[config.mk]
export PLATFORM = ihp-sg13g2
export DESIGN_NAME = in_debounce
export DESIGN_NICKNAME = d
export VERILOG_FILES = /design/src/rtl/in_debounce.sv
export SDC_FILE = /design/constraint.sdc
export NUM_CORES = 1
export LEC_CHECK = 0
export BUFFER_PORTS_ARGS = -buffer_cell sg13g2_buf_2
export CAP_MARGIN = 15
export CELL_PAD_IN_SITES_DETAIL_PLACEMENT = 1
export CELL_PAD_IN_SITES_GLOBAL_PLACEMENT = 1
export CORE_ASPECT_RATIO = 1.25
export CORE_UTILIZATION = 50
export DETAILED_ROUTE_END_ITERATION = 6
export MAX_ROUTING_LAYER = Metal4
export PLACE_DENSITY_LB_ADDON = 0.3
export SYNTH_ARGS = -nofsm -noshare
export SYNTH_HDL_FRONTEND = slang
export SYNTH_SLANG_ARGS = --single-unit
[constraint.sdc]
create_clock -name clk -period 2 [get_ports clk]
set_input_delay 0.2 -clock clk [delete_from_list [all_inputs] [get_ports clk]]
set_output_delay 0.2 -clock clk [all_outputs]
set_load 0.03 [all_outputs]
[src/rtl/in_debounce.sv]
// Per-channel input debouncer with registered glitch-free output, change strobe and busy flag.
// Define IN_DEBOUNCE_SYNC_EN to insert a 2-flop synchronizer ahead of each channel's debounce FSM.
module in_debounce #(
    parameter int WIDTH         = 4,
    parameter int STABLE_CYCLES = 50000,
    parameter int CNT_W         = 16
) (
    input  logic             clk,
    input  logic             rst_n,
    input  logic [0:WIDTH-1] i_raw,
    output logic [0:WIDTH-1] o_stable,
    output logic             o_changed,
    output logic             o_busy
);

    localparam logic [0:0]       ST_IDLE  = 1'b0;
    localparam logic [0:0]       ST_COUNT = 1'b1;
    localparam logic [CNT_W-1:0] CNT_LAST = CNT_W'(STABLE_CYCLES - 1);
    localparam logic [CNT_W-1:0] CNT_ONE  = CNT_W'(1);

    logic [0:WIDTH-1]            x;
    logic [0:WIDTH-1]            st;
    logic [0:WIDTH-1]            st_nxt;
    logic [0:WIDTH-1]            s_nxt;
    logic [0:WIDTH-1]            upd;
    logic [0:WIDTH-1][CNT_W-1:0] cnt;
    logic [0:WIDTH-1][CNT_W-1:0] cnt_nxt;
    logic                        busy_nxt;

`ifdef IN_DEBOUNCE_SYNC_EN
    logic [0:WIDTH-1] sync_p0;
    logic [0:WIDTH-1] sync_p1;

    // Stage p0/p1: metastability filter on the raw asynchronous levels
    always_ff @(posedge clk or negedge rst_n) begin
        if (!rst_n) begin
            sync_p0 <= '0;
            sync_p1 <= '0;
        end else begin
            sync_p0 <= i_raw;
            sync_p1 <= sync_p0;
        end
    end

    assign x = sync_p1;
`else
    assign x = i_raw;
`endif

    always_comb begin
        st_nxt   = st;
        cnt_nxt  = cnt;
        s_nxt    = o_stable;
        upd      = '0;
        busy_nxt = 1'b0;
        for (int k = 0; k < WIDTH; k++) begin
            case (st[k])
                ST_IDLE: begin
                    if (x[k] != o_stable[k]) begin
                        st_nxt[k]  = ST_COUNT;
                        cnt_nxt[k] = CNT_ONE;
                    end
                end
                ST_COUNT: begin
                    if (x[k] == o_stable[k]) begin
                        // Bounced back before the level was trusted: discard the run
                        st_nxt[k]  = ST_IDLE;
                        cnt_nxt[k] = '0;
                    end else if (cnt[k] == CNT_LAST) begin
                        st_nxt[k]  = ST_IDLE;
                        cnt_nxt[k] = '0;
                        s_nxt[k]   = x[k];
                        upd[k]     = 1'b1;
                    end else begin
                        cnt_nxt[k] = cnt[k] + CNT_ONE;
                    end
                end
                default: begin
                    st_nxt[k]  = ST_IDLE;
                    cnt_nxt[k] = '0;
                end
            endcase
            if (cnt_nxt[k] != '0) begin
                busy_nxt = 1'b1;
            end
        end
    end

    // Stage p2: debounce state and registered outputs
    always_ff @(posedge clk or negedge rst_n) begin
        if (!rst_n) begin
            st        <= '0;
            cnt       <= '0;
            o_stable  <= '0;
            o_changed <= 1'b0;
            o_busy    <= 1'b0;
        end else begin
            st        <= st_nxt;
            cnt       <= cnt_nxt;
            o_stable  <= s_nxt;
            o_changed <= |upd;
            o_busy    <= busy_nxt;
        end
    end

endmodule
# After elaboration in Yosys (flattened, before gate mapping)
# Index checks and enable logic that the tools add are counted.
# word_totals
output_inout_bits	6
register_bits	74
inputBits	6
elab_cells	92
# classes
n_eq_ne	12
add_sub_neg	4
reduce_logical	9
bitwise_logic	8
mux	48
# op_table
operator	n
$mux W16	12
$pmux W16 S2	4
$add A16 B1 Y16 const B	4
$eq A16 B16 Y1 const B	4
$reduce_bool A16 Y1	4
$mux W1	28
$reduce_and A3 Y1	4
$not A1 Y1	8
$pmux W1 S2	4
$eq A1 B1 Y1	4
$ne A1 B1 Y1	4
$reduce_or A4 Y1	1

# Longest topological paths before layout
# Gate-level depths: netlist of the first run.
# logic_depth
word_depth	9
ltp_mapped	11
mapped_depth_nobuf	8

# Least setup slack after synthesis of the first run
# OpenSTA, ideal clock, no wires.
# synth_path
path_kind	flip-flop to flip-flop
startpoint	register cnt[48] (netlist bit)
endpoint	register o_busy
arrival_time_ps	1473
setup_slack_ps	396
synth_period_minus_slack_ps	1604
path_buffers	2
setup_time_ps	130
path_stages_with_launch	11
required_ps	1870
path_cell_list	dfrbpq_1 buf_4 nand4_1 buf_4 or2_1 nor3_1 mux2_1 a221oi_1 nand4_1 nor4_1 nand3_1
# synth_via
elab_chain_cells	9
elab_cells_between_ends	11
classes_between	add/sub (1); eq/ne (1); mux (8); reduce/logical (1)
# synth_lines
element	line_no	text
start, declared	26	logic [0:WIDTH-1][CNT_W-1:0] cnt;
start signal, assigned	99	cnt <= cnt_nxt;
$add A16 B1 Y16 or $eq A16 B16 Y1 (tied branches)	75, 69	
$mux W16	69	end else if (cnt[k] == CNT_LAST) begin
$mux W16	65	if (x[k] == o_stable[k]) begin
$pmux W16 S2 *	57	case (st[k])
$reduce_bool A16 Y1 *	83	if (cnt_nxt[k] != '0) begin
$mux W1 * (4 in series)	83	
via busy_nxt	28	logic busy_nxt;
end signal, assigned	102	o_busy <= busy_nxt;
end, declared	13	output logic o_busy
# The timed path passes the listed nets; every way through them passes the cells marked *.
# A chain may end at the register's enable or synchronous reset.

# Final worst setup path of the first run
# layout_path
startpoint	register cnt[49] (netlist bit)
endpoint	register o_busy
# The elaborated chain is that of the path after synthesis.

==> flow_metrics.env, run 1 <==
export IMPL_max_slew_worst_pin_slew_ns=0.4061
export IMPL_clock_skew_ns=0.004260
export IMPL_total_track_usage_pct=12.96
export IMPL_synth_compound_gate_area_share_pct=15.08
export IMPL_timing_critical_path_to_type="flip-flop"
export IMPL_postCtsResizedCells=0
export IMPL_finalWorstPathRequiredPeriod_ns=1.833
export IMPL_place_gp_congestion=0.6237
export IMPL_die_outline_area_um2=28150
export IMPL_synth_cell_types=35
export IMPL_origin_of_the_worst_setup_path="cnt[49]"
export IMPL_placement_stage_worst_setup_slack_ns=0.1736
export IMPL_timing_hold_worst_class="input port to flip-flop"
export IMPL_chipWidth_um=153.6
export IMPL_whs_ns=0.1250
export IMPL_postSynthCellCount=591
export IMPL_detailroute_via_count=4398
export IMPL_wl_per_cell_um=29.45
export IMPL_area_share_of_the_largest_cell_type_after_synthesis_pct=41.23
export IMPL_worst_ep_required_time_ns=2.17
export IMPL_insertion_delay_ns=0.30
export IMPL_wirelength_metal2_mm=10.26
export IMPL_cts_root_buf="sg13g2_buf_8"
export IMPL_areaGrowthSynthToFinish_pct=8.151
export IMPL_setup_worst_path_class="flip-flop to flip-flop"
export IMPL_antenna_found_initial=0
export IMPL_die_h_um=183.3
export IMPL_clock_tree_htree_level_count=4
export IMPL_globalRouteOverflowTotal=0
export IMPL_max_vdd_ir_drop_v=0.005843
export IMPL_most_frequent_cell_after_synthesis="sg13g2_dfrbpq_1"
export IMPL_starting_utilization_of_the_core_area_pct=51.84
export IMPL_fanout_violations=1
export IMPL_setup_slack_of_the_worst_register_to_register_path_ns=0.17
export IMPL_route_antenna_remaining_nets=0
export IMPL_critPathMaxFanout=8
export IMPL_synthDominantAreaCellType="sg13g2_dfrbpq_1"
export IMPL_layout_drive_gt1_share_pct=6.560
export IMPL_critical_path_endpoint="o_busy"
export IMPL_synth_seq_area_share_pct=41.23
export IMPL_dp_final_hpwl_mm=14.26
export IMPL_routed_via_density=7.037
export IMPL_clkTransAtPathRegs_ns=0.03
export IMPL_whs_path_depth=2
export IMPL_synth_simple_gate_area_share_pct=30.00
export IMPL_ctsLongestPathBuffers=2
export IMPL_timing_setup_tns_ns=0
export IMPL_failing_checks="max-fanout violations"
export IMPL_detail_route_wirelength_mm=18.41
export IMPL_first_global_vias=4486
export IMPL_synth_ff_latch_count=74
export IMPL_metal4WireLength_um=826
export IMPL_numCtsBuffers=17
export IMPL_slew_headroom_pct=83.80
export IMPL_launching_point_of_the_worst_reg2reg_path="cnt[49]"
export IMPL_ys_top_cells_by_area="sg13g2_dfrbpq_1 (41%), sg13g2_o21ai_1 (6.9%), sg13g2_nand2_1 (4.7%)"
export IMPL_setup_slack_ns=0.1669
export IMPL_detailroute_wirelength_metal3_mm=7.321
export IMPL_final_max_slew_violation_count=0
export IMPL_pin_count_of_the_biggest_net_entering_global_routing=17
export IMPL_clock_fmax_mhz=545.5
export IMPL_number_of_top_level_pins=12
export IMPL_antenna_cells=0
export IMPL_port_buffers=11
export IMPL_netlist_area_um2=8793
export IMPL_detail_route_iter0_violations=345
export IMPL_r2r_cells=8
export IMPL_worstSetupStartpointType="flip-flop"
export IMPL_drtPass1Iterations=6
export IMPL_synth_area_mux_share_pct=1.651
export IMPL_power_leakage_uw=0.4525
export IMPL_leading_cell_types_by_count_after_synthesis="sg13g2_dfrbpq_1 (74), sg13g2_o21ai_1 (67), sg13g2_nand2_1 (57), sg13g2_nand3_1 (39), sg13g2_nor2_1 (33)"
export IMPL_finalSetupViolations=0
export IMPL_total_nets_after_synthesis=597
export IMPL_fin_nets=627
export IMPL_largest_family_of_logic_cells_by_synthesized_area="simple AND/OR/NAND/NOR gates"
export IMPL_grt_pass1_wl_mm=30.00
export IMPL_avgSynthCellArea_um2=14.88
export IMPL_crit_reg2reg_capture="o_busy"
export IMPL_reported_max_cap_violation_count=0
export IMPL_tap_cell_count=0
export IMPL_clock_sinks=74
export IMPL_floorplan_core_area_um2=16960
export IMPL_power_per_cell_area_nw_per_um2=430.3
export IMPL_detail_route_drc_violations=0
export IMPL_rsz0062_at_grt="no"
export IMPL_timing_hold_violations_final=0
export IMPL_timing_final_crit_share_pct=91.66
export IMPL_tritoncts="built"
export IMPL_cp_data_arrival_time_ns=2.00
export IMPL_synth_top_flop_cell="sg13g2_dfrbpq_1"
export IMPL_post_layout_total_power_uw=4092
export IMPL_outcome="finished, violations left"
export IMPL_synth_yosys_warnings=1
export IMPL_synthXorXnorAreaFrac_pct=4.457
export IMPL_rows=38
[per-layer routing]
| metal | up-vias | part of all wire, % | global-route usage [%] |
|---|---|---|---|
| Metal1 | 2202 | - | - |
| Metal2 | 2074 | 56 | 26.37 |
| Metal3 | 122 | 40 | 12.41 |
| Metal4 | 0 | 4.5 | 0.2762 |
| Metal5 | - | 0 | - |
[what timing repair did]
item / CTS / global route
hold buffers: 0 / 0
setup endpoints to repair: 0 / 1
setup buffers: 0 / 3
[registers in the layout, indices dropped and copies added, names as in the netlist]
register	cells
o_stable	4
o_changed	1
o_busy	1
st	4
cnt	64
[layout make-up]
| class | instances | area (um2) |
|---|---|---|
| multi-input combinational | 442 | 4502 |
| inverter | 28 | 152.4 |
| clock inverter | 6 | 32.66 |
| clock buffer | 17 | 749.3 |
| sequential | 74 | 3625 |
| fill | 1151 | 7452 |
| timing repair buffer | 58 | 448.2 |
[cell families (layout without fill, tap and decap cells)]
kind of cell	count (synthesis)	count (layout)
flip-flops	74	74
multiplexers	8	8
AND/OR/NAND/NOR	276	276
buffers and inverters	75	109
AO/OA/AOI/OAI	131	131
XOR/XNOR	27	27
[placed cells by master, fill, tap and decap left out, drive strengths merged, types with 12 or more instances in the layout]
master  instances
nor2           34
nor4           21
xor2           12
nand2b         15
a21o           22
nor3           28
o21ai          67
dfrbpq         74
a21oi          29
buf            75
nand3          39
xnor2          15
inv            34
nand4          19
nand2          57
and2           18
[stage by stage]
step | cell area (um2) | cells | utilization, %
final | 9509 | 625 | 56.07
after global routing | 9509 | 625 | 56.07
after CTS | 9480 | 622 | 55.89
after detailed placement | 8698 | 599 | 51.28
after global placement | 8698 | 599 | 51.28
after floorplan | 8793 | 591 | -
[where the power goes]
part	total, uW	internal, uW	switching [uW]
Sequential	2100	2060	41.2
Clock	1720	1200	519
Combinational	271	88.6	182
[worst max-delay path: stages, from the launching register on]
cell and delay [ns]:
sg13g2_dfrbpq_1 0.25, sg13g2_nand4_1 0.28, sg13g2_nor4_2 0.21, sg13g2_and2_1 0.24, sg13g2_nor4_1 0.14, sg13g2_nor4_1 0.19, sg13g2_nand4_1 0.12, sg13g2_nor4_1 0.17
sg13g2_nand3_1 0.09
[worst min path at each step]
stage               startpoint           to
floorplan              cnt[31]      cnt[31]
detailed placement     cnt[31]      cnt[31]
global route          i_raw[0]  o_stable[0]
CTS                   i_raw[0]  o_stable[0]
finish                i_raw[0]  o_stable[0]
global placement        cnt[1]       cnt[1]
Power figures use the tool's default switching activity.
==> inputs of run 2 (changes only) <==
--- a/config.mk
+++ b/config.mk
@@ -9,7 +9,7 @@
 export CAP_MARGIN = 15
 export CELL_PAD_IN_SITES_DETAIL_PLACEMENT = 1
 export CELL_PAD_IN_SITES_GLOBAL_PLACEMENT = 1
-export CORE_ASPECT_RATIO = 1.25
+export CORE_ASPECT_RATIO = 0.9
 export CORE_UTILIZATION = 50
 export DETAILED_ROUTE_END_ITERATION = 6
 export MAX_ROUTING_LAYER = Metal4
==> run 2 against run 1 <==
Against the previous run:
- the run still ends with max-fanout violations unresolved
- hold slack got worse by 0.016 ns
- fmax fell by 0.82%
- final cell count fell by 0.64%
- utilization rose by 0.30 points
- critical path depth did not move
- non-clock buffer count fell by 4
==> flow_metrics.env, run 2 (same netlist as run 1, synthesis figures left out) <==
export IMPL_outcome="finished, violations left"
export IMPL_failing_checks="max-fanout violations"
export IMPL_areaGrowthSynthToFinish_pct=7.945
export IMPL_numCtsBuffers=17
export IMPL_slew_headroom_pct=83.01
export IMPL_number_of_top_level_pins=12
export IMPL_pin_count_of_the_biggest_net_entering_global_routing=17
export IMPL_max_vdd_ir_drop_v=0.004687
export IMPL_timing_setup_tns_ns=0
export IMPL_die_outline_area_um2=28110
export IMPL_timing_hold_violations_final=0
export IMPL_detail_route_wirelength_mm=18.90
export IMPL_grt_pass1_wl_mm=30.51
export IMPL_power_per_cell_area_nw_per_um2=430.6
export IMPL_register_bank_with_the_most_flops="cnt"
export IMPL_fin_nets=623
export IMPL_ctsLongestPathBuffers=2
export IMPL_antenna_found_initial=0
export IMPL_reported_max_cap_violation_count=0
export IMPL_antenna_cells=0
export IMPL_timing_critical_path_to_type="flip-flop"
export IMPL_mostFrequentLayoutCell="sg13g2_dfrbpq_1"
export IMPL_finalSetupViolations=0
export IMPL_tap_cell_count=0
export IMPL_finalWorstPathRequiredPeriod_ns=1.848
export IMPL_chipWidth_um=174.8
export IMPL_placement_stage_worst_setup_slack_ns=0.08947
export IMPL_place_gp_congestion=0.5605
export IMPL_total_track_usage_pct=12.97
export IMPL_route_antenna_remaining_nets=0
export IMPL_clock_tree_htree_level_count=4
export IMPL_routed_via_density=7.200
export IMPL_port_buffers=11
export IMPL_setup_worst_path_class="flip-flop to flip-flop"
export IMPL_critPathMaxFanout=7
export IMPL_layout_drive_gt1_share_pct=6.763
export IMPL_starting_utilization_of_the_core_area_pct=52.22
export IMPL_insertion_delay_ns=0.30
export IMPL_fanout_violations=1
export IMPL_power_leakage_uw=0.4450
export IMPL_max_slew_worst_pin_slew_ns=0.4259
export IMPL_detailroute_via_count=4471
export IMPL_biggestRegsByFlops="cnt: 64 flops, o_stable: 4 flops, st: 4 flops"
export IMPL_detail_route_drc_violations=0
export IMPL_rows=32
export IMPL_cp_data_arrival_time_ns=2.02
export IMPL_detail_route_iter0_violations=261
export IMPL_clkTransAtPathRegs_ns=0.03
export IMPL_floorplan_core_area_um2=16840
export IMPL_timing_final_crit_share_pct=92.41
export IMPL_globalRouteOverflowTotal=0
export IMPL_cts_hold_buffers=0
export IMPL_clock_fmax_mhz=541.0
export IMPL_drtPass1Iterations=4
export IMPL_die_h_um=160.8
export IMPL_timing_hold_worst_class="input port to asynchronous set/reset pin"
export IMPL_layout_common_cells="sg13g2_dfrbpq_1 (74), sg13g2_o21ai_1 (67), sg13g2_nand2_1 (57)"
export IMPL_worst_ep_required_time_ns=2.17
export IMPL_final_max_slew_violation_count=0
export IMPL_rsz0062_at_grt="no"
export IMPL_largest_register_ff_count=64
export IMPL_worstSetupStartpointType="flip-flop"
export IMPL_first_global_vias=4611
export IMPL_cts_root_buf="sg13g2_buf_8"
export IMPL_tritoncts="built"
export IMPL_setup_slack_ns=0.1517
export IMPL_wl_per_cell_um=30.43
export IMPL_clock_skew_ns=0.01774
export IMPL_clock_sinks=74
export IMPL_dp_final_hpwl_mm=14.12
==> run 2: path summary, 6_finish.rpt <==
path / start / end / slack, ns / cells past startpoint
max in group asynchronous: rst_n / cnt[7] / 1.32 / 3
worst min register to register: cnt[13] / cnt[13] / 0.34 / 1
min in group clk: i_raw[2] / o_stable[2] / 0.12 / 2
worst min-delay path: rst_n / cnt[40] / 0.11 / 1
worst max register to register: cnt[16] / o_busy / 0.15 / 8
worst max-delay path: cnt[16] / o_busy / 0.15 / 8
==> run 2: metrics by stage <==
stage          hold WS (ns)  instance area, um2  cells  total power [uW]  util (%)
4_1_cts             0.09523                9458    619              4110     56.17
3_5_place_dp         0.3281                8676    596              2377     51.53
3_3_place_gp         0.3161                8676    596              2368     51.53
6_report             0.1089                9491    621              4086     56.37
2_1_floorplan        0.2919                8793    591              2323         -
5_1_grt             0.08844                9491    621              4202     56.37
==> run 2: per-layer routing <==
metal	wire length [um]	global-route usage [%]	vias up
Metal5	0	-	-
Metal3	8279	14.43	130
Metal2	9992	23.91	2144
Metal1	-	-	2197
Metal4	626	0.09712	0
==> run 2: power breakdown <==
group          switching (uW)  internal, uW  total (uW)
registers                41.6          2060        2100
logic                     183          88.0         272
clock network             513          1200        1720
==> run 2: cell type report <==
cell class              count  area (um2)
fillers                  1139        7347
flip-flops and latches     74        3625
clock buffers              17       749.3
repair buffers             54       419.1
multi-input cells         442        4512
clock inverters             6       32.66
inverters                  28       152.4
==> run 2: what timing repair did <==
item / in CTS / in global routing
setup buffers: 0 / 2
resized for setup: 0 / 1
endpoints found under the setup margin: 0 / 1
==> run 2: worst max-delay path, stage by stage, from the launching register on <==
cell,delay [ns]
sg13g2_dfrbpq_1,0.25
sg13g2_nand4_1,0.24
sg13g2_nor4_2,0.23
sg13g2_a21oi_1,0.15
sg13g2_a21o_1,0.15
sg13g2_a221oi_1,0.22
sg13g2_nand4_1,0.19
sg13g2_nor4_1,0.18
sg13g2_nand3_1,0.10
==> inputs of run 3 (changes only) <==
--- a/config.mk
+++ b/config.mk
@@ -10,7 +10,7 @@
 export CELL_PAD_IN_SITES_DETAIL_PLACEMENT = 1
 export CELL_PAD_IN_SITES_GLOBAL_PLACEMENT = 1
 export CORE_ASPECT_RATIO = 0.9
-export CORE_UTILIZATION = 50
+export CORE_UTILIZATION = 54
 export DETAILED_ROUTE_END_ITERATION = 6
 export MAX_ROUTING_LAYER = Metal4
 export PLACE_DENSITY_LB_ADDON = 0.3
==> constraint.sdc (replaced) <==
create_clock -name clk -period 2.35 [get_ports clk]
set_input_delay 0.235 -clock clk [delete_from_list [all_inputs] [get_ports clk]]
set_output_delay 0.235 -clock clk [all_outputs]
set_load 0.03 [all_outputs]
==> run 3 against run 2 <==
Against the previous run:
- combinational power down 16%
- fmax shrank 12%
- routed wire length decreased by 2.5%
- global-route usage rose by 0.67 points
- critical endpoint unchanged
- the run still ends with max-fanout violations unresolved
==> flow_metrics.env, run 3 (same netlist as run 1, synthesis figures left out) <==
export IMPL_sequentialPowerShare_pct=61.5
export IMPL_max_slew_worst_pin_slew_ns=0.4374
export IMPL_detail_route_iter0_violations=297
export IMPL_timing_hold_worst_class="input port to flip-flop"
export IMPL_post_layout_total_power_uw=2889
export IMPL_first_global_vias=4548
export IMPL_r2r_cells=8
export IMPL_launching_point_of_the_worst_reg2reg_path="cnt[49]"
export IMPL_final_max_slew_violation_count=0
export IMPL_layout_drive_gt1_share_pct=6.579
export IMPL_critPathMaxFanout=7
export IMPL_die_h_um=156.1
export IMPL_port_buffers=11
export IMPL_setup_slack_of_the_worst_register_to_register_path_ns=0.24
export IMPL_wirelength_metal2_mm=9.677
export IMPL_clock_skew_ns=0.007659
export IMPL_numCtsBuffers=17
export IMPL_crit_reg2reg_capture="o_busy"
export IMPL_dp_final_hpwl_mm=13.81
export IMPL_setup_worst_path_class="flip-flop to flip-flop"
export IMPL_tap_cell_count=0
export IMPL_fanout_violations=1
export IMPL_slew_headroom_pct=82.55
export IMPL_die_outline_area_um2=26450
export IMPL_setup_slack_ns=0.2405
export IMPL_cts_hold_buffers=0
export IMPL_whs_path_depth=2
export IMPL_chipWidth_um=169.5
export IMPL_tritoncts="built"
export IMPL_worstSetupStartpointType="flip-flop"
export IMPL_power_leakage_uw=0.3935
export IMPL_multi_input_comb_area_um2=4502
export IMPL_register_bank_with_the_most_flops="cnt"
export IMPL_clkTransAtPathRegs_ns=0.03
export IMPL_outcome="finished, violations left"
export IMPL_placed_cells_incl_taps=585
export IMPL_ctsLongestPathBuffers=2
export IMPL_largest_register_ff_count=64
export IMPL_antenna_cells=0
export IMPL_seqCellArea_um2=3625
export IMPL_detail_route_wirelength_mm=18.42
export IMPL_hold_path_end="o_stable[0]"
export IMPL_p_switching_uw=547.8
export IMPL_post_cts_setup_buffers=0
export IMPL_detailroute_wirelength_metal3_mm=8.152
export IMPL_mostFrequentLayoutCell="sg13g2_dfrbpq_1"
export IMPL_cts_root_buf="sg13g2_buf_4"
export IMPL_wl_per_cell_um=30.30
export IMPL_power_switching_share_pct=18.96
export IMPL_pin_count_of_the_biggest_net_entering_global_routing=17
export IMPL_timing_hold_violations_final=0
export IMPL_finalWorstPathRequiredPeriod_ns=2.109
export IMPL_reported_max_cap_violation_count=0
export IMPL_clock_fmax_mhz=474.1
export IMPL_floorplan_core_area_um2=15690
export IMPL_routed_via_density=7.248
export IMPL_timing_setup_tns_ns=0
export IMPL_metal4WireLength_um=591
export IMPL_power_share_combinational_pct=7.9
export IMPL_max_vdd_ir_drop_v=0.003058
export IMPL_areaGrowthSynthToFinish_pct=2.600
export IMPL_detail_route_drc_violations=0
export IMPL_finalSetupViolations=0
export IMPL_timing_final_crit_share_pct=89.76
export IMPL_route_antenna_remaining_nets=0
export IMPL_timing_critical_path_to_type="flip-flop"
export IMPL_clock_tree_htree_level_count=4
export IMPL_placement_stage_worst_setup_slack_ns=0.3194
export IMPL_cell_internal_pwr_uw=2341
export IMPL_clock_sinks=74
export IMPL_rows=31
export IMPL_post_layout_nonfiller_instances=608
export IMPL_biggestRegsByFlops="cnt: 64 flops, o_stable: 4 flops, st: 4 flops"
export IMPL_drtPass1Iterations=4
export IMPL_power_per_cell_area_nw_per_um2=320.3
export IMPL_postCtsResizedCells=0
export IMPL_fin_nets=610
export IMPL_total_track_usage_pct=13.64
export IMPL_cp_data_arrival_time_ns=2.31
export IMPL_startpoint_of_the_most_critical_hold_path="i_raw[0]"
export IMPL_layout_common_cells="sg13g2_dfrbpq_1 (74), sg13g2_o21ai_1 (67), sg13g2_nand2_1 (57)"
export IMPL_globalRouteOverflowTotal=0
export IMPL_worst_ep_required_time_ns=2.55
export IMPL_place_gp_congestion=0.5689
export IMPL_insertion_delay_ns=0.34
export IMPL_grt_pass1_wl_mm=29.63
export IMPL_rsz0062_at_grt="no"
export IMPL_number_of_top_level_pins=12
export IMPL_failing_checks="max-fanout violations"
export IMPL_fillerInstances=1078
export IMPL_antenna_found_initial=0
export IMPL_detailroute_via_count=4407
export IMPL_power_share_clock_pct=30.6
export IMPL_starting_utilization_of_the_core_area_pct=56.03
run 3: cell types whose count changed in the layout (fill, tap and decap cells not counted), sizes merged:
cell  previous run  this run
buf             71        58
run 3: metal layers:
metal	GRT usage, %	part of all wire, %
Metal5	-	0
Metal4	0.05237	3.2
Metal3	15.03	44
Metal2	25.38	53
run 3: area by class of cell:
type,instances,area share (%)
Sequential cell,74,40.19
Inverter,28,1.689
Clock buffer,17,4.344
Timing Repair Buffer,41,3.520
Clock inverter,6,0.3620
Multi-Input combinational cell,442,49.90
run 3: how the worst max path moves through the flow:
stage	start	slack (ns)	cells past startpoint	end
global placement	cnt[49]	0.44	8	o_busy
detailed placement	cnt[49]	0.32	8	o_busy
global route	cnt[49]	0.09	8	o_busy
floorplan	cnt[48]	0.75	10	o_busy
finish	cnt[49]	0.24	8	o_busy
CTS	cnt[49]	0.28	8	o_busy
run 3: critical path: stages, from the launching register on:
cell and delay, ns:
sg13g2_dfrbpq_1 0.26, sg13g2_nand4_1 0.40, sg13g2_or2_1 0.22, sg13g2_nor3_1 0.29, sg13g2_mux2_1 0.23, sg13g2_a221oi_1 0.11, sg13g2_nand4_1 0.15, sg13g2_nor4_1 0.20
sg13g2_nand3_1 0.11
run 3: power by group through the flow:
stage	clock network [uW]	registers, uW	logic (uW)
finish	883	1780	229
floorplan	0	1780	198
CTS	888	1780	228
detailed placement	0	1790	225
global route	948	1780	254
global placement	0	1790	220
run 3: stage by stage:
step	util, %	cell area [um2]	hold WS, ns
after floorplan	-	8793	0.2919
after global placement	54.78	8597	0.3178
after detailed placement	54.78	8597	0.3257
after CTS	57.49	9021	0.1024
after global routing	57.49	9021	0.08479
final	57.49	9021	0.1137
